### src/rtl/vga_vram_scheduler_pkg.sv
// vga_vram_scheduler_pkg
//   Shared constants and types for the text-mode VRAM port-B scheduler:
//   register addresses in the 12-bit CPU space, the FILL_CHR reset value
//   and the fill engine state encoding.
package vga_vram_scheduler_pkg;

  localparam logic [11:0] VRAM_BASE     = 12'h000;
  localparam logic [11:0] FILL_CHR_ADDR = 12'hF06;
  localparam logic [11:0] FILL_CTL_ADDR = 12'hF08;

  localparam logic [7:0]  FILL_CHR_INIT = 8'h20;

  typedef enum logic [1:0] {
    FILL_IDLE,
    FILL_RUN,
    FILL_DONE
  } fill_state_e;

endpackage

### src/rtl/vga_vram_scheduler_fill.sv
// vram_fill_engine
//   Screen-fill engine: cell counter, fill FSM and FILL_CHR register.
//   Ports:
//     clock, reset_l   rising-edge clock, async active-low reset
//     slot_grant       port B is free for a fill write this cycle
//     chr_wr/chr_data  FILL_CHR register write
//     ctl_wr/ctl_start FILL_CTL write; ctl_start=1 starts/restarts, 0 aborts
//     fill_we          fill write requested this cycle (combinational)
//     fill_addr/data   address/character for that write
//     fill_busy        registered, high from start until FillDone
//     fill_done        registered one-cycle pulse after the LAST write
module vram_fill_engine
  import vga_vram_scheduler_pkg::*;
#(
  parameter int unsigned COLS = 80,
  parameter int unsigned ROWS = 40
) (
  input  logic        clock,
  input  logic        reset_l,
  input  logic        slot_grant,
  input  logic        chr_wr,
  input  logic [7:0]  chr_data,
  input  logic        ctl_wr,
  input  logic        ctl_start,
  output logic        fill_we,
  output logic [11:0] fill_addr,
  output logic [7:0]  fill_data,
  output logic        fill_busy,
  output logic        fill_done
);

  localparam logic [11:0] LAST_ADDR = 12'(COLS * ROWS - 1);

  fill_state_e state_q, state_d;
  logic [11:0] cnt_q, cnt_d;
  logic [7:0]  chr_q, chr_d;
  logic        busy_q, busy_d;
  logic        done_q, done_d;

  always_comb begin
    state_d = state_q;
    cnt_d   = cnt_q;
    chr_d   = chr_wr ? chr_data : chr_q;
    fill_we = 1'b0;
    case (state_q)
      FILL_IDLE: begin
        if (ctl_wr && ctl_start) begin
          state_d = FILL_RUN;
          cnt_d   = '0;
        end
      end
      FILL_RUN: begin
        // A control write owns the cycle: restart or abort, no fill write.
        if (ctl_wr) begin
          if (ctl_start) cnt_d = '0;
          else           state_d = FILL_IDLE;
        end else if (slot_grant) begin
          fill_we = 1'b1;
          if (cnt_q == LAST_ADDR) state_d = FILL_DONE;
          else                    cnt_d   = cnt_q + 12'd1;
        end
      end
      FILL_DONE: begin
        if (ctl_wr && ctl_start) begin
          state_d = FILL_RUN;
          cnt_d   = '0;
        end else begin
          state_d = FILL_IDLE;
        end
      end
      default: state_d = FILL_IDLE;
    endcase
    // Busy covers DONE so it drops in the same cycle the done pulse appears,
    // one cycle after the LAST write becomes visible on port B.
    busy_d = (state_d != FILL_IDLE);
    done_d = (state_q == FILL_DONE);
  end

  always_ff @(posedge clock or negedge reset_l) begin
    if (!reset_l) begin
      state_q <= FILL_IDLE;
      cnt_q   <= '0;
      chr_q   <= FILL_CHR_INIT;
      busy_q  <= 1'b0;
      done_q  <= 1'b0;
    end else begin
      state_q <= state_d;
      cnt_q   <= cnt_d;
      chr_q   <= chr_d;
      busy_q  <= busy_d;
      done_q  <= done_d;
    end
  end

  assign fill_addr = cnt_q;
  assign fill_data = chr_q;
  assign fill_busy = busy_q;
  assign fill_done = done_q;

endmodule

### src/rtl/vga_vram_scheduler.sv
// vga_vram_scheduler
//   Shares VRAM write port B between CPU writes (fixed 1-cycle latency,
//   always priority) and the hardware screen-fill engine.
//   Decodes 0x000..LAST (VRAM), 0xF06 (FILL_CHR), 0xF08 (FILL_CTL).
//   Ports:
//     Clock, Reset_L         rising-edge clock, async active-low reset
//     CPU_Enable             write strobe; one access per rising edge
//     Address[11:0], Data    CPU address / write data
//     VBlank                 fill gate (only with VBLANK_GATE_EN)
//     RamAddrB/RamDataB/RamWeB  registered port-B write
//     CPU_Ack                one-cycle ack for decoded accesses
//     FillBusy, FillDone     fill status
//   Build option: `define VBLANK_GATE_EN restricts fill writes to VBlank=1.
module vga_vram_scheduler
  import vga_vram_scheduler_pkg::*;
#(
  parameter int unsigned COLS = 80,
  parameter int unsigned ROWS = 40
) (
  input  logic        Clock,
  input  logic        Reset_L,
  input  logic        CPU_Enable,
  input  logic [11:0] Address,
  input  logic [7:0]  Data,
`ifdef VBLANK_GATE_EN
  input  logic        VBlank,
`endif
  output logic [11:0] RamAddrB,
  output logic [7:0]  RamDataB,
  output logic        RamWeB,
  output logic        CPU_Ack,
  output logic        FillBusy,
  output logic        FillDone
);

  localparam logic [11:0] LAST_ADDR = 12'(COLS * ROWS - 1);

  logic        en_q;
  logic [11:0] ram_addr_q, ram_addr_d;
  logic [7:0]  ram_data_q, ram_data_d;
  logic        ram_we_q, ram_we_d;
  logic        ack_q, ack_d;

  logic        access;
  logic [11:0] vram_offset;
  logic        cpu_vram_wr, chr_wr, ctl_wr;
  logic        slot_grant;
  logic        fill_we;
  logic [11:0] fill_addr;
  logic [7:0]  fill_data;

  always_comb begin
    access      = CPU_Enable && !en_q;
    vram_offset = Address - VRAM_BASE;
    cpu_vram_wr = access && (vram_offset <= LAST_ADDR);
    chr_wr      = access && (Address == FILL_CHR_ADDR);
    ctl_wr      = access && (Address == FILL_CTL_ADDR);
`ifdef VBLANK_GATE_EN
    slot_grant  = !cpu_vram_wr && VBlank;
`else
    slot_grant  = !cpu_vram_wr;
`endif
    ack_d       = cpu_vram_wr || chr_wr || ctl_wr;
    ram_we_d    = cpu_vram_wr || fill_we;
    ram_addr_d  = ram_addr_q;
    ram_data_d  = ram_data_q;
    if (cpu_vram_wr) begin
      ram_addr_d = Address;
      ram_data_d = Data;
    end else if (fill_we) begin
      ram_addr_d = fill_addr;
      ram_data_d = fill_data;
    end
  end

  always_ff @(posedge Clock or negedge Reset_L) begin
    if (!Reset_L) begin
      en_q       <= 1'b0;
      ram_addr_q <= '0;
      ram_data_q <= '0;
      ram_we_q   <= 1'b0;
      ack_q      <= 1'b0;
    end else begin
      en_q       <= CPU_Enable;
      ram_addr_q <= ram_addr_d;
      ram_data_q <= ram_data_d;
      ram_we_q   <= ram_we_d;
      ack_q      <= ack_d;
    end
  end

  vram_fill_engine #(
    .COLS (COLS),
    .ROWS (ROWS)
  ) u_fill (
    .clock      (Clock),
    .reset_l    (Reset_L),
    .slot_grant (slot_grant),
    .chr_wr     (chr_wr),
    .chr_data   (Data),
    .ctl_wr     (ctl_wr),
    .ctl_start  (Data[0]),
    .fill_we    (fill_we),
    .fill_addr  (fill_addr),
    .fill_data  (fill_data),
    .fill_busy  (FillBusy),
    .fill_done  (FillDone)
  );

  assign RamAddrB = ram_addr_q;
  assign RamDataB = ram_data_q;
  assign RamWeB   = ram_we_q;
  assign CPU_Ack  = ack_q;

endmodule

### config.mk
export PLATFORM = asap7
export DESIGN_NAME = vga_vram_scheduler
export DESIGN_NICKNAME = d
export VERILOG_FILES = /design/src/rtl/vga_vram_scheduler_pkg.sv /design/src/rtl/vga_vram_scheduler_fill.sv /design/src/rtl/vga_vram_scheduler.sv
export SDC_FILE = /design/constraint.sdc
export NUM_CORES = 1
export LEC_CHECK = 0
export ABC_AREA = 0
export BUFFER_PORTS_ARGS = -buffer_cell BUFx2_ASAP7_75t_R
export CAP_MARGIN = 20
export CORE_ASPECT_RATIO = 1.25
export CORE_MARGIN = 1
export CORE_UTILIZATION = 40
export CORNER = BC
export DETAILED_ROUTE_END_ITERATION = 10
export HOLD_SLACK_MARGIN = 2.0
export SETUP_SLACK_MARGIN = 40.0
export SLEW_MARGIN = 20
export SYNTH_ARGS = -nofsm -noshare
export SYNTH_HDL_FRONTEND = slang
export SYNTH_SLANG_ARGS = --single-unit
### constraint.sdc
# times in ps, capacitances in fF
create_clock -name Clock -period 240 [get_ports Clock]
set_clock_uncertainty 5 [all_clocks]
set_input_delay 36 -clock Clock [delete_from_list [all_inputs] [get_ports Clock]]
set_output_delay 36 -clock Clock [all_outputs]
set_load 0.5 [all_outputs]
# Word level (Yosys, flattened, before mapping)
# Index checks and enable logic that the tools add are counted.
# word_totals
elab_cells	56
inputBits	23
ff_bits	47
out_inout_bits	24
# op_classes
n_addsub	1
n_reduce_logical	15
n_eq_ne	9
n_lt_le_gt_ge	1
n_mux	20
# ops
cell	count
2-to-1 mux 12 bit	7
== test 12 bit, second input constant	3
one-hot mux 12 bit (2 select lines)	1
2-to-1 mux 8 bit	2
adder 12 x 1 -> 12 bit, second input constant	1
<= comparator 12 bit, second input constant	1
2-to-1 mux 2 bit	5
!= test 3 x 2 -> 1 bit, second input constant	2
one-hot mux 2 bit (3 select lines)	1
nonzero test 2 bit	3
logical AND 1 bit	5
AND reduction 5 bit	1
2-to-1 mux 1 bit	4
logical OR 1 bit	3
!= test 3 bit, second input constant	1
== test 2 x 1 -> 1 bit, second input constant	1
== test 2 bit, second input constant	1
zero test 2 bit	1
!= test 2 x 1 -> 1 bit, second input constant	1
OR reduction 2 bit	1
zero test 1 bit	1

# Depth between registers and ports, before layout
# Gate-level depths: netlist (run 1).
# depth
ltp_word	8
ltp_mapped	7
ltp_nobuf	5

# Hierarchy
# From an unflattened synthesis (run 1), not the netlist that was laid out.
# hier_totals
hier_cells	308
area_unflattened_um2	39.614
# by_module_without_submodules
module	cells_each	n_inst	area_each_um2
vram_fill_engine	156	1	20.368
vga_vram_scheduler	152	1	19.246

# Worst setup path after synthesis (run 1)
# Ideal clock, no wire load.
# synth_timing
path_kind	reg2reg
start	register u_fill.cnt_q[2], in the netlist u_fill.fill_addr[2]
end	register u_fill.cnt_q[10], in the netlist u_fill.fill_addr[10]
slack_ps	35.7
required_ps	220.1
n_path_buf	0
setup_time_ps	14.9
stages_incl_launch_ff	6
arrival_ps	184.4
cell_sequence	DFFASRHQNx1 OR4x1 NOR2x1 AO21x1 AO211x2 AO221x1
# synth_via
elab_chain_len	5
word_cells_on_any_way	8
cone_classes	add/sub: 1; eq/ne: 2; mux: 4; reduce/logical: 1
# synth_lines
item	line_no	text
start: declaration	vga_vram_scheduler_fill.sv:35	logic [11:0] cnt_q, cnt_d;
start signal: assignment	vga_vram_scheduler_fill.sv:88	cnt_q <= cnt_d;
adder 12 x 1 -> 12 bit	vga_vram_scheduler_fill.sv:60	else cnt_d = cnt_q + 12'd1;
2-to-1 mux 12 bit	vga_vram_scheduler_fill.sv:59	if (cnt_q == LAST_ADDR) state_d = FILL_DONE;
2-to-1 mux 12 bit	vga_vram_scheduler_fill.sv:57	end else if (slot_grant) begin
2-to-1 mux 12 bit	vga_vram_scheduler_fill.sv:54	if (ctl_wr) begin
one-hot mux 12 bit (2 select lines)	vga_vram_scheduler_fill.sv:45	case (state_q)
# Several ways; a longest one is shown, not always the timed one. The select of a mux whose other input is x is not followed.
# A chain may end at the register's enable or synchronous reset.

# Worst setup path in the final report (run 1)
# layout_timing
start	register u_fill.cnt_q[11], in the netlist u_fill.fill_addr[11]
end	register u_fill.cnt_q[10], in the netlist u_fill.fill_addr[10]
# layout_via
elab_chain_len	3
# layout_lines
item	line_no
== test 12 bit	vga_vram_scheduler_fill.sv:59
!= test 3 x 2 -> 1 bit (no source line)	-
AND reduction 5 bit (no source line)	-
# No other way between the ends.

==> results of run 1 <==
## layout by cell type (no fill, tap or decap), drive strengths merged, types with 2 or more instances in the layout
cell / n
DFFASRHQN: 47
AND2: 14
AND3: 6
AO211: 3
AO21: 23
OR2: 5
OA21: 11
BUF: 101
OR5: 3
AND4: 3
OA211: 23
NAND2: 17
AO221: 6
OR3: 8
TIEHI: 47
AOI21: 14
OR4: 5
OAI21: 2
INV: 43
AOI211: 10
NOR2: 11
## through the flow
stage          worst slack (ps)  cells   util  area [um^2]  total power, uW
6_report                   43.8    488  0.530         50.7              819
5_1_grt                    39.5    488  0.530         50.7              847
4_1_cts                    42.3    477  0.520         49.7              800
3_5_place_dp               15.3    444  0.492         47.1              624
3_3_place_gp               17.9    444  0.492         47.1              624
2_1_floorplan              39.5    322      -         41.5              548
## final timing paths
kind / startpoint / endpoint / slack (ps)
min in group asynchronous: Reset_L / u_fill.fill_data[7] / 9
setup reg to reg: u_fill.fill_addr[11] / u_fill.fill_addr[10] / 44
hold / removal: Address[3] / RamAddrB[3] / 4
setup / recovery: u_fill.fill_addr[11] / u_fill.fill_addr[10] / 44
max in group asynchronous: Reset_L / en_q / 157
hold reg to reg: u_fill.fill_data[0] / u_fill.fill_data[0] / 43
## routing by layer
layer | GRT usage | wire (um)
M7 | 0 | 0
M6 | 0 | 0
M5 | 0.0262 | 33
M4 | 0.0180 | 53
M3 | 0.176 | 466
M2 | 0.163 | 331
## power groups by stage
stage	registers (uW)	clock network, uW	logic (uW)
floorplan	357	0	190
global placement	362	0	261
detailed placement	362	0	262
CTS	351	162	286
global route	353	169	326
finish	349	159	311
## logic make-up after synthesis
kind of cell | after synthesis | share of synthesized area
buf+inv | 58 | 0.0805
other cells | 1 | 0.00111
simple gates | 74 | 0.172
flops | 47 | 0.451
compound gates | 96 | 0.295
## layout make-up
class | instances | area (um^2) | area share
inverters | 41 | 1.81 | 0.0356
clock buffers | 6 | 0.583 | 0.0115
multi-input cells | 170 | 18.5 | 0.364
flip-flops and latches | 47 | 17.8 | 0.351
clock inverters | 2 | 0.146 | 0.00287
tie cells | 47 | 2.06 | 0.0405
repair buffers | 95 | 7.51 | 0.148
well taps | 80 | 2.33 | 0.0460
## sequential cells by signal, indices dropped and copies added, names as in the netlist
| signal | cells |
|---|---|
| RamWeB | 1 |
| u_fill.fill_done | 1 |
| u_fill.fill_addr | 12 |
| RamAddrB | 12 |
| CPU_Ack | 1 |
| u_fill.fill_data | 8 |
| u_fill.fill_busy | 1 |
| RamDataB | 8 |
| en_q | 1 |
| u_fill.state_q | 2 |
## repair_timing
item | in CTS | in global routing
gates resized for setup | 0 | 2
hold buffers | 20 | 1
hold endpoints to repair | 19 | 1
setup buffers | 5 | 10
endpoints found under the setup margin | 8 | 7
pin swaps | 1 | 1
==> flow_results.org, run 1 <==
** Timing
- Setup violations remaining at the end of the flow were counted as 0.
- Worst Hold Slack :: 4.18 ps
- The hold violation count in the final report came to 0.
- Clock period minus final worst setup slack :: 196 ps
- At the pin with the least slew margin, the transition time is 124 ps.
- Final Max Tran Viols :: 0
- Fraction of the cycle the final worst path needs :: 0.818
- Adding up every negative setup slack in the final design gives 0 ps.
- Headroom to the max-slew limit came out at 0.614.
- Setup repair after global routing missed its margin :: yes
- Highest attainable clock frequency :: 5100 MHz

** Routing
- Before antenna repair, the detailed router went through 4 iterations.
- Wires add up to 885 um.
- Using the TritonRoute via totals, the vias-per-cell ratio works out to 6.34.
- Antenna violation net count after detailed routing :: 0
- Dividing the detail-routed wire length by the instance count gives 1.81 um.
- For this run, design rule violations remaining after detail routing come to 0.
- Routed via count :: 3092
- In this run, the number of DRC markers left after iteration 0 of detailed routing was 71.

** Power
- Of the total power, the share spent switching nets is 0.337.
- The analysis attributes to net switching a power of 276 uW.
- Leakage power :: 0.0265 uW
- Worst VDD drop :: 4120 uV
- Relative contribution of sequential cells to total power :: 0.426
- The internal power of the cells totals 543 uW.
- The share of total power dissipated in combinational logic is 0.380.
- Cell area power density :: 16200 nW/um^2
- Of the total power, the clock network draws 0.194.

** Logic synthesis
- Most area-hungry cell type in the Yosys netlist :: DFFASRHQNx1_ASAP7_75t_R
- For this run, the leading register cell type out of synthesis is DFFASRHQNx1_ASAP7_75t_R.
- The commonest cells after synthesis are DFFASRHQNx1_ASAP7_75t_R, INVx1_ASAP7_75t_R, AO21x1_ASAP7_75t_R, OA211x2_ASAP7_75t_R, NAND2x1_ASAP7_75t_R.
- Top area cells in the synthesized netlist :: DFFASRHQNx1_ASAP7_75t_R, OA211x2_ASAP7_75t_R, AO21x1_ASAP7_75t_R
- After synthesis, the share of flip-flops with an asynchronous set or reset is 1.00.
- Share of synthesized area occupied by flip-flops and latches :: 0.451
- The share of synthesized area in the top cell type comes to 0.451.
- Number of distinct library cells after synthesis :: 30
- In this run the cell area of the synthesized design comes to 39.5 um^2.
- DFFASRHQNx1_ASAP7_75t_R is the most common cell in the netlist.
- Number of synthesis warnings :: 1
- In the synthesized netlist, the number of instances is 276.
- Post-synthesis area per instance :: 0.143 um^2
- #FFs+latches synth :: 47

** Critical path
- WP buf/inv :: 1
- Data on the critical path is required at its endpoint by 267 ps.
- Among all stages on the critical path, the largest delay is contributed by DFFASRHQNx1_ASAP7_75t_R.
- In this run the worst path has a maximum fanout of 7.
- Maximum cell stage delay along the critical path :: 51 ps
- STA classifies the critical path endpoint as a flip-flop.
- Worst EP arrival :: 224 ps
- Counting buffers and inverters, the worst setup path is 5 cells deep.
- WS Path Type :: reg -> reg
- Walking the worst path, the cells encountered are INVx2 -> AND5x1 -> AO21x2 -> AO211x2 -> AO221x1.
- STA classifies the critical path startpoint as a flip-flop.
- Broken down by cell family, the worst path's largest delay share belongs to compound AO/OA/AOI/OAI gates.
- Counting cells, the worst reg-to-reg path comes to 5.

** GRT
- Largest net degree at the start of global routing :: 34
- GRT Util Overall :: 0.0790
- Grt total ovfl :: 0
- The first global-routing pass estimated 1430 um of wire.
- The via count of the first global-routing pass was 2891.

** Floorplanning
- I/O pin count :: 47
- Total core area :: 95.6 um^2
- Vert. Die Dim :: 13.1 um
- The die covers 143 um^2.
- Effective utilization at floorplan :: 0.413
- Horiz. Die Dim :: 10.9 um
- The floorplan has 40 rows.

** CTS
- Register clock-pin slew on the reported worst setup and hold paths :: 20 ps
- TritonCTS built the clock tree.
- Htree depth :: 2
- Number of clock buffers inserted by TritonCTS :: 5
- The clock passes through at most 2 buffers.
- Clock sinks :: 47
- Clock tree root driver cell :: BUFx4_ASAP7_75t_R
- Clock latency reported for the late side of the worst-skew pair :: 44 ps

** Layout
- Number of nets in the finished design :: 430
- The area growth from synthesis to layout is 28.5%.
- Of the cells placed in the final design, the portion with a size suffix greater than 1 is 0.404.
- After filler insertion, the fill cell instance count of the layout stands at 525.
- Number of diodes added for antenna fixing :: 0

** Min path
- Hold Path Cell Cnt :: 2
- The tightest min-delay check is of the in -> reg type.

** Place
- Routability-driven placement finished with a final weighted congestion of 0.529.
- During placement, the flow inserted port buffers numbering 46.
- Summed over all nets, the half-perimeter wirelength after detailed placement is 649 um.

** Flow run
- MaxCap Viol Count :: 0

** Run status
- Outcome :: complete, no violations
No activity file was read; power rests on OpenSTA's default activity.
==> run 2: changes to the inputs <==
==> constraint.sdc (replaced) <==
# times in ps, capacitances in fF
create_clock -name Clock -period 180 [get_ports Clock]
set_clock_uncertainty 5 [all_clocks]
set_input_delay 27 -clock Clock [delete_from_list [all_inputs] [get_ports Clock]]
set_output_delay 27 -clock Clock [all_outputs]
set_load 0.5 [all_outputs]
==> run 2 against run 1 <==
  * The run now ends with negative setup slack unresolved
  * Clock-buffer cell count did not move
  * Largest power group is now combinational logic
  * Power rose by 50%
  * Worst hold slack got worse by 1.2 ps
  * Critical path type unchanged
  * Via count is 10% higher
  * Sequential power is 29% higher
  * First-iteration DRC count is 5.6% lower
  * Wire length rose by 12%
==> flow_results.org, run 2 (synthesis gave the netlist of run 1 again) <==
** Run status
- The flow ran to the end, but the final reports show violations.
- Violations in the final reports :: negative setup slack

** Timing
- The transition at the pin with the smallest max-transition slack was 68.3 ps (-55.3 ps).
- Worst Hold Slack :: 3.02 ps (-1.17 ps)
- The period utilization is 1.06 (+0.245).
- The post-layout worst setup margin was -11.2 ps (-55.0 ps).
- Setup repair after global routing could not meet its margin everywhere.
- Highest attainable clock frequency :: 5230 MHz (+2.6%)
- The relative slew slack was 0.786 (+0.173).
- Final Hold Violating Endpoints :: 0 (unchanged)
- Clock period minus final worst setup slack :: 191 ps (-4.96 ps)
- The count of endpoints failing setup in the final report was 29 (+29).
- Final Max Tran Viols :: 0 (unchanged)

** Floorplanning
- I/O pin count :: 47 (unchanged)
- Num rows :: 40 (unchanged)
- The area enclosed by the die boundary was 143 um^2 (unchanged).
- The placeable core region is 95.6 um^2 (unchanged).
- Effective utilization at floorplan :: 0.413 (unchanged)
- Horiz. Die Dim :: 10.9 um (unchanged)
- Vert. Die Dim :: 13.1 um (unchanged)

** Critical path
- Slack of the worst reg-to-reg path :: -11 ps (-55 ps)
- Launch instance of the worst register-to-register path :: u_fill.fill_addr[1]
- The critical path data arrival time is 218 ps (-6 ps).
- The path depth of the worst reg2reg path was 5 (unchanged).
- Critical Path Slowest Stage Cell :: DFFASRHQNx1_ASAP7_75t_R
- Capturing element type of the critical path :: flip-flop
- Data required time of the worst path :: 207 ps (-61 ps)
- The delay of the slowest cell on the worst path is 47 ps (-4 ps).
- Endpoint of the most critical register-to-register path :: u_fill.fill_addr[10]
- WS Path Type :: reg -> reg
- Traced cell by cell, the critical path runs through OR4x1 -> NOR2x2 -> AO21x2 -> AO211x2 -> AO221x1.
- The maximum fanout encountered on the critical timing path was 7 (unchanged).
- STA classifies the critical path startpoint as a flip-flop.

** GRT
- Largest net degree at the start of global routing :: 24 (-29%)
- Grt total ovfl :: 0 (unchanged)
- GRT Util Overall :: 0.0867 (+0.00773)
- First-pass GRT wire length :: 1550 um (+8.8%)
- The via count of the first global-routing pass was 3180 (+10%).

** Power
- The power density over the cells was 20900 nW/um^2 (+29%).
- The worst-case vdd ir drop is 7850 uV (+91%).
- The static leakage was 0.0360 uW (+36%).

** Layout
- Most used cells in the layout excluding fill and tap cells :: BUFx3_ASAP7_75t_R, DFFASRHQNx1_ASAP7_75t_R, TIEHIx1_ASAP7_75t_R, BUFx2_ASAP7_75t_R, INVx1_ASAP7_75t_R
- The total number of nets in the final design came to 496 (+15%).
- Fraction of final layout cells with drive strength greater than 1 :: 0.513 (+0.108)
- The library cell used most frequently in the layout, excluding fill and tap cells, is BUFx3_ASAP7_75t_R.
- Layout Area Growth over Synthesis :: 48.9%
- FILL cells :: 515 (-1.9%)
- The antenna cell count came to 0 (unchanged).
- Layout Utilization :: 0.614 (+0.0841)

** Routing
- M3 Routed Length :: 557 um (+20%)
- The detailed-router iteration count before antenna repair came to 4 (unchanged).
- The vias per cell is 6.14 (-3.1%).
- Routed via count :: 3402 (+10%)
- The routed wirelength normalized by instance count is 1.79 um (-1.4%).
- Total routed wirelength :: 991 um (+12%)
- The remaining antenna violation count after routing is 0 (unchanged).
- The M2 layer wirelength in the final routing was 343 um (+3.6%).
- Iteration-0 DRC count of the detailed router :: 67 (-5.6%)
- M4 wire length :: 55 um (+3.8%)
- DRC :: 0 (unchanged)

** CTS
- Maximum buffer depth of the clock tree :: 2 (unchanged)
- CTS tree :: done
- Clock latency reported for the late side of the worst-skew pair :: 44 ps (about the same)
- Register clock-pin slew on the reported worst setup and hold paths :: 22 ps (+2 ps)
- The deepest level of the CTS H-tree came to 2 (unchanged).
- The total clock buffers created by CTS was 5 (unchanged).
- Clock sinks :: 47 (unchanged)
- Clock tree synthesis selected as its root buffer the cell BUFx4_ASAP7_75t_R.

** Min path
- The worst hold path belongs to the class in -> reg.
- The hold path depth is 3 (+1).
- The worst hold path begins at Data[2].
- The worst hold path terminates at u_fill.fill_data[2].

** Place
- The placed wire-length estimate was 693 um (+6.6%).
- The final weighted congestion in routability-driven placement came to 0.539 (+1.9%).
- Worst Setup Slack post-DPL :: -26.5 ps (-41.7 ps)
- IO Port Bufs :: 46 (unchanged)

** Flow run
- The count of maximum capacitance violations came to 0 (unchanged).
## run 2: worst max-delay path, delay by kind of cell (launching register included)
family          cells  cell delay [ps]
simple gates        2               55
flops               1               47
compound gates      3               70
## run 2: what timing repair did
item / CTS / global route
endpoints found under the setup margin: 65 / 69
hold buffers: 15 / 6
pin swaps: 11 / 17
gates resized for setup: 37 / 22
gates cloned: 4 / 1
setup buffers: 22 / 15
endpoints found under the hold margin: 40 / 6
## run 2: worst max-delay path by stage
| stage | cells after the start | slack (ps) | start | end |
|---|---|---|---|---|
| finish | 5 | -11 | u_fill.fill_addr[1] | u_fill.fill_addr[10] |
| global route | 5 | -15 | u_fill.fill_addr[1] | u_fill.fill_addr[10] |
| detailed placement | 7 | -26 | Address[0] | u_fill.fill_addr[10] |
| global placement | 7 | -23 | Address[0] | u_fill.fill_addr[5] |
| CTS | 5 | -11 | u_fill.fill_addr[1] | u_fill.fill_addr[10] |
| floorplan | 5 | -20 | u_fill.fill_addr[2] | u_fill.fill_addr[10] |
## run 2: stage by stage
stage               power, uW  setup TNS [ps]  instances  instance area, um^2
floorplan                 731            -147        322                 42.4
global placement          879            -710        483                 50.8
detailed placement        880            -770        483                 50.8
CTS                      1200           -97.3        532                 55.9
global route             1270            -293        554                 58.8
finish                   1230            -129        554                 58.8
## run 2: area by class of cell
class                      count  area (um^2)  share of cell area
clock inverter                 2        0.175             0.00298
multi-input combinational    171         19.6               0.334
clock buffer                   6        0.744              0.0127
tap                           80         2.33              0.0397
sequential                    47         17.8               0.303
inverter                      41         1.81              0.0308
timing repair buffer         160         14.2               0.242
tie                           47         2.06              0.0350
## run 2: layer usage
metal | track usage | share of wire | up-vias
M7 | 0 | 0 | -
M5 | 0.0283 | 0.033 | 0
M3 | 0.206 | 0.56 | 156
M6 | 0 | 0 | 0
M2 | 0.168 | 0.35 | 1904
M1 | - | - | 1309
M4 | 0.0169 | 0.055 | 33
## run 2: where the power goes
part / switching, uW / leakage [uW] / internal [uW]
registers: 39.6 / 0.00556 / 411
clock network: 139 / 0.000739 / 112
logic: 220 / 0.0297 / 307
==> run 3: changes to the inputs <==
--- a/config.mk
+++ b/config.mk
@@ -9,7 +9,6 @@
 export BUFFER_PORTS_ARGS = -buffer_cell BUFx2_ASAP7_75t_R
 export CAP_MARGIN = 20
 export CORE_ASPECT_RATIO = 1.25
-export CORE_MARGIN = 1
 export CORE_UTILIZATION = 40
 export CORNER = BC
 export DETAILED_ROUTE_END_ITERATION = 10
@@ -19,3 +18,4 @@
 export SYNTH_ARGS = -nofsm -noshare
 export SYNTH_HDL_FRONTEND = slang
 export SYNTH_SLANG_ARGS = --single-unit
+export TNS_END_PERCENT = 20
==> run 3 against run 2 <==
  * The flow still finishes with violations (negative setup slack)
  * Critical path type unchanged
  * Sequential share of layout area is 1.8 points higher
  * Non-clock buffer count is 30 lower
  * Maximum frequency is 0.21% higher
  * Largest power group unchanged
==> flow_results.org, run 3 (synthesis gave the netlist of run 1 again) <==
** Place
- The placed wire-length estimate came to 701 um (+1.2%).
- Post-DP Area :: 51.2 um^2 (+0.86%)
- The count of input and output buffers came to 46 (unchanged).
- RD Place Congestion :: 0.529 (-1.7%)

** CTS
- The clock transition at the register clock pins on the worst setup and hold paths after CTS came to 21 ps (about the same).
- The source-to-sink clock delay at the later pin of the worst-skew pair came to 44 ps (about the same).
- CTS placed an instance of BUFx4_ASAP7_75t_R at the clock tree root.
- The total number of clock tree sinks came to 47 (unchanged).
- TritonCTS built the clock tree.
- Maximum buffer depth of the clock tree :: 2 (unchanged)
- The deepest level of the CTS H-tree was 2 (unchanged).
- Number of clock buffers inserted by TritonCTS :: 5 (unchanged)

** Layout
- The share of the core filled with cells came to 0.580 (-0.0349).
- Number of nets in the finished design :: 466 (-6.0%)
- Layout Area Growth over Synthesis :: 40.4%
- Most used cells in the layout excluding fill and tap cells :: BUFx3_ASAP7_75t_R, DFFASRHQNx1_ASAP7_75t_R, TIEHIx1_ASAP7_75t_R, BUFx2_ASAP7_75t_R, INVx1_ASAP7_75t_R
- Fraction of final layout cells with drive strength greater than 1 :: 0.468 (-0.0442)
- Post-layout instance area :: 55.4 um^2 (-5.7%)
- The antenna cell count was 0 (unchanged).
- The library cell used most frequently in the layout, excluding fill and tap cells, is BUFx3_ASAP7_75t_R.

** Critical path
- The critical path data arrival time was 216 ps (-2 ps).
- Launch instance of the worst register-to-register path :: en_q
- The sum of buffers and inverters on the critical path came to 2 (+2).
- The path depth of the worst reg2reg path was 7 (+2).
- Critical path launch point :: en_q
- The required time of the critical path is 205 ps (about the same).
- Stages on the worst setup path :: 7 (+2)
- Traced cell by cell, the critical path runs through NAND2x2 -> OR3x2 -> BUFx3 -> OA22x2 -> OR2x6 -> BUFx6f -> AOI21x1.
- STA classifies the critical path endpoint as a flip-flop.
- The setup slack on the worst flop-to-flop path came to -11 ps (about the same).
- WS Path Type :: reg -> reg
- Endpoint of the most critical register-to-register path :: u_fill.state_q[0]
- Setup crit start kind :: flip-flop
- Critical Path Slowest Stage Cell :: DFFASRHQNx1_ASAP7_75t_R
- The most critical setup path has its endpoint at u_fill.state_q[0].
- Broken down by cell family, the worst path's largest delay share belongs to simple AND/OR/NAND/NOR gates.
- Critical Path Fanout Max :: 6 (-1)
- The delay of the slowest cell on the worst path is 48 ps (about the same).

** Floorplanning
- Total core area :: 95.6 um^2 (unchanged)
- The initial cell density of the core came to 0.413 (unchanged).
- The y dimension of the die came to 13.1 um (unchanged).
- Area of the die :: 143 um^2 (unchanged)
- I/O pin count :: 47 (unchanged)
- The horizontal extent of the die is 10.9 um (unchanged).
- Num rows :: 40 (unchanged)

** Timing
- Worst Hold Slack :: 3.65 ps (+0.631 ps)
- Clock period minus final worst setup slack :: 191 ps (-0.397 ps)
- Setup TNS :: -188 ps (-59.0 ps)
- Final Hold Violating Endpoints :: 0 (unchanged)
- Final worst slack :: -10.8 ps (+0.397 ps)
- Worst slew slack as a fraction of its limit :: 0.806 (+0.0192)
- Fraction of the cycle the final worst path needs :: 1.06 (-0.00221)
- The highest achievable clock rate is 5240 MHz (+0.21%).
- The total count of max-transition violations in the final report came to 0 (unchanged).
- Setup repair after global routing missed its margin :: yes
- Worst-margin pin slew :: 62.2 ps (-6.13 ps)
- The count of endpoints failing setup in the final report came to 33 (+14%).

** Run status
- Outcome :: finished with violations
- Violations in the final reports :: negative setup slack

** Routing
- The vias per cell came to 6.09 (-0.77%).
- The routed wirelength normalized by instance count was 1.73 um (-3.2%).
- Routed via count :: 3193 (-6.1%)
- Iteration-0 DRC count of the detailed router :: 75 (+12%)
- The final routed wirelength across all metal layers was 907 um (-8.5%).
- The residual DRC count was 0 (unchanged).
- Detailed-routing iteration count for the pre-antenna-repair pass :: 3 (-1)
- Antenna violation net count after detailed routing :: 0 (unchanged)

** GRT
- The largest net degree at the start of global routing is 26 (+8.3%).
- The wire length of the first global-routing pass is 1460 um (-6.1%).
- The global router's overall resource usage is 0.0810 (-0.00567).
- The via count of the first global-routing pass was 3037 (-4.5%).
- Grt total ovfl :: 0 (unchanged)

** Power
- Switching power of the nets :: 378 uW (-5.3%)
- Net switching fraction of the power :: 0.338 (+0.0130)
- The static leakage was 0.0333 uW (-7.5%).
- The fraction of power consumed by the clock network was 0.190 (-0.014).
- Cell internal pwr :: 741 uW (-11%)
- The relative contribution of sequential cells to total power was 0.404 (+0.037).
- The power density over the cells was 20200 nW/um^2 (-3.4%).
- Logic pwr share :: 0.406 (-0.023)
- Worst VDD drop :: 5850 uV (-25%)

** Min path
- The hold path depth came to 3 (unchanged).
- The worst hold path belongs to the class in -> reg.

** Flow run
- The count of maximum capacitance violations is 0 (unchanged).
-- run 3: through the flow --
step | cells | setup WS, ps | total power [uW]
after CTS | 518 | -12.0 | 1120
after global placement | 486 | -34.2 | 886
final | 524 | -10.8 | 1120
after floorplan | 322 | -20.0 | 731
after detailed placement | 486 | -36.2 | 890
after global routing | 524 | -13.7 | 1160
-- run 3: worst register-to-register path, delay by kind of cell (launching register included) --
| kind | cells | stage delay (ps) |
|---|---|---|
| flops | 1 | 48 |
| buf+inv | 2 | 31 |
| simple gates | 3 | 64 |
| compound gates | 2 | 30 |
-- run 3: power by group through the flow --
stage	sequential [uW]	combinational [uW]	clock [uW]
2_1_floorplan	477	254	0
3_3_place_gp	462	424	0
3_5_place_dp	463	427	0
4_1_cts	453	451	217
5_1_grt	457	473	226
6_report	452	454	212
-- run 3: repair_timing --
action | CTS | global route
resized for setup | 22 | 20
endpoints found under the setup margin | 65 | 69
setup buffers | 3 | 2
hold buffers | 20 | 4
endpoints found under the hold margin | 47 | 4
pin swaps | 8 | 26
gates cloned | 1 | 0
-- run 3: worst min-delay path by stage --
stage | slack [ps] | to | from
CTS | 2 | RamAddrB[4] | Address[4]
floorplan | -4 | u_fill.fill_data[5] | Reset_L
detailed placement | 37 | RamWeB | Reset_L
finish | 4 | RamAddrB[4] | Address[4]
global placement | 35 | RamWeB | Reset_L
global route | 3 | RamAddrB[1] | Address[1]
-- run 3: final cells by class --
type | count | area, um^2
tie cells | 47 | 2.06
clock inverters | 3 | 0.233
multi-input cells | 171 | 19.2
clock buffers | 5 | 0.510
inverters | 41 | 1.79
flip-flops and latches | 47 | 17.8
fillers | 518 | 40.2
well taps | 80 | 2.33
repair buffers | 130 | 11.5
-- run 3: layer usage --
layer  wire, um  part of all wire  global-route usage  vias to the layer above
M3          504              0.56               0.186                      127
M7            0                 0                   0                        -
M1            -                 -                   -                     1248
M2          328              0.36               0.163                     1785
M5           28             0.031              0.0259                        0
M6            0                 0                   0                        0
M4           46             0.051              0.0169                       33
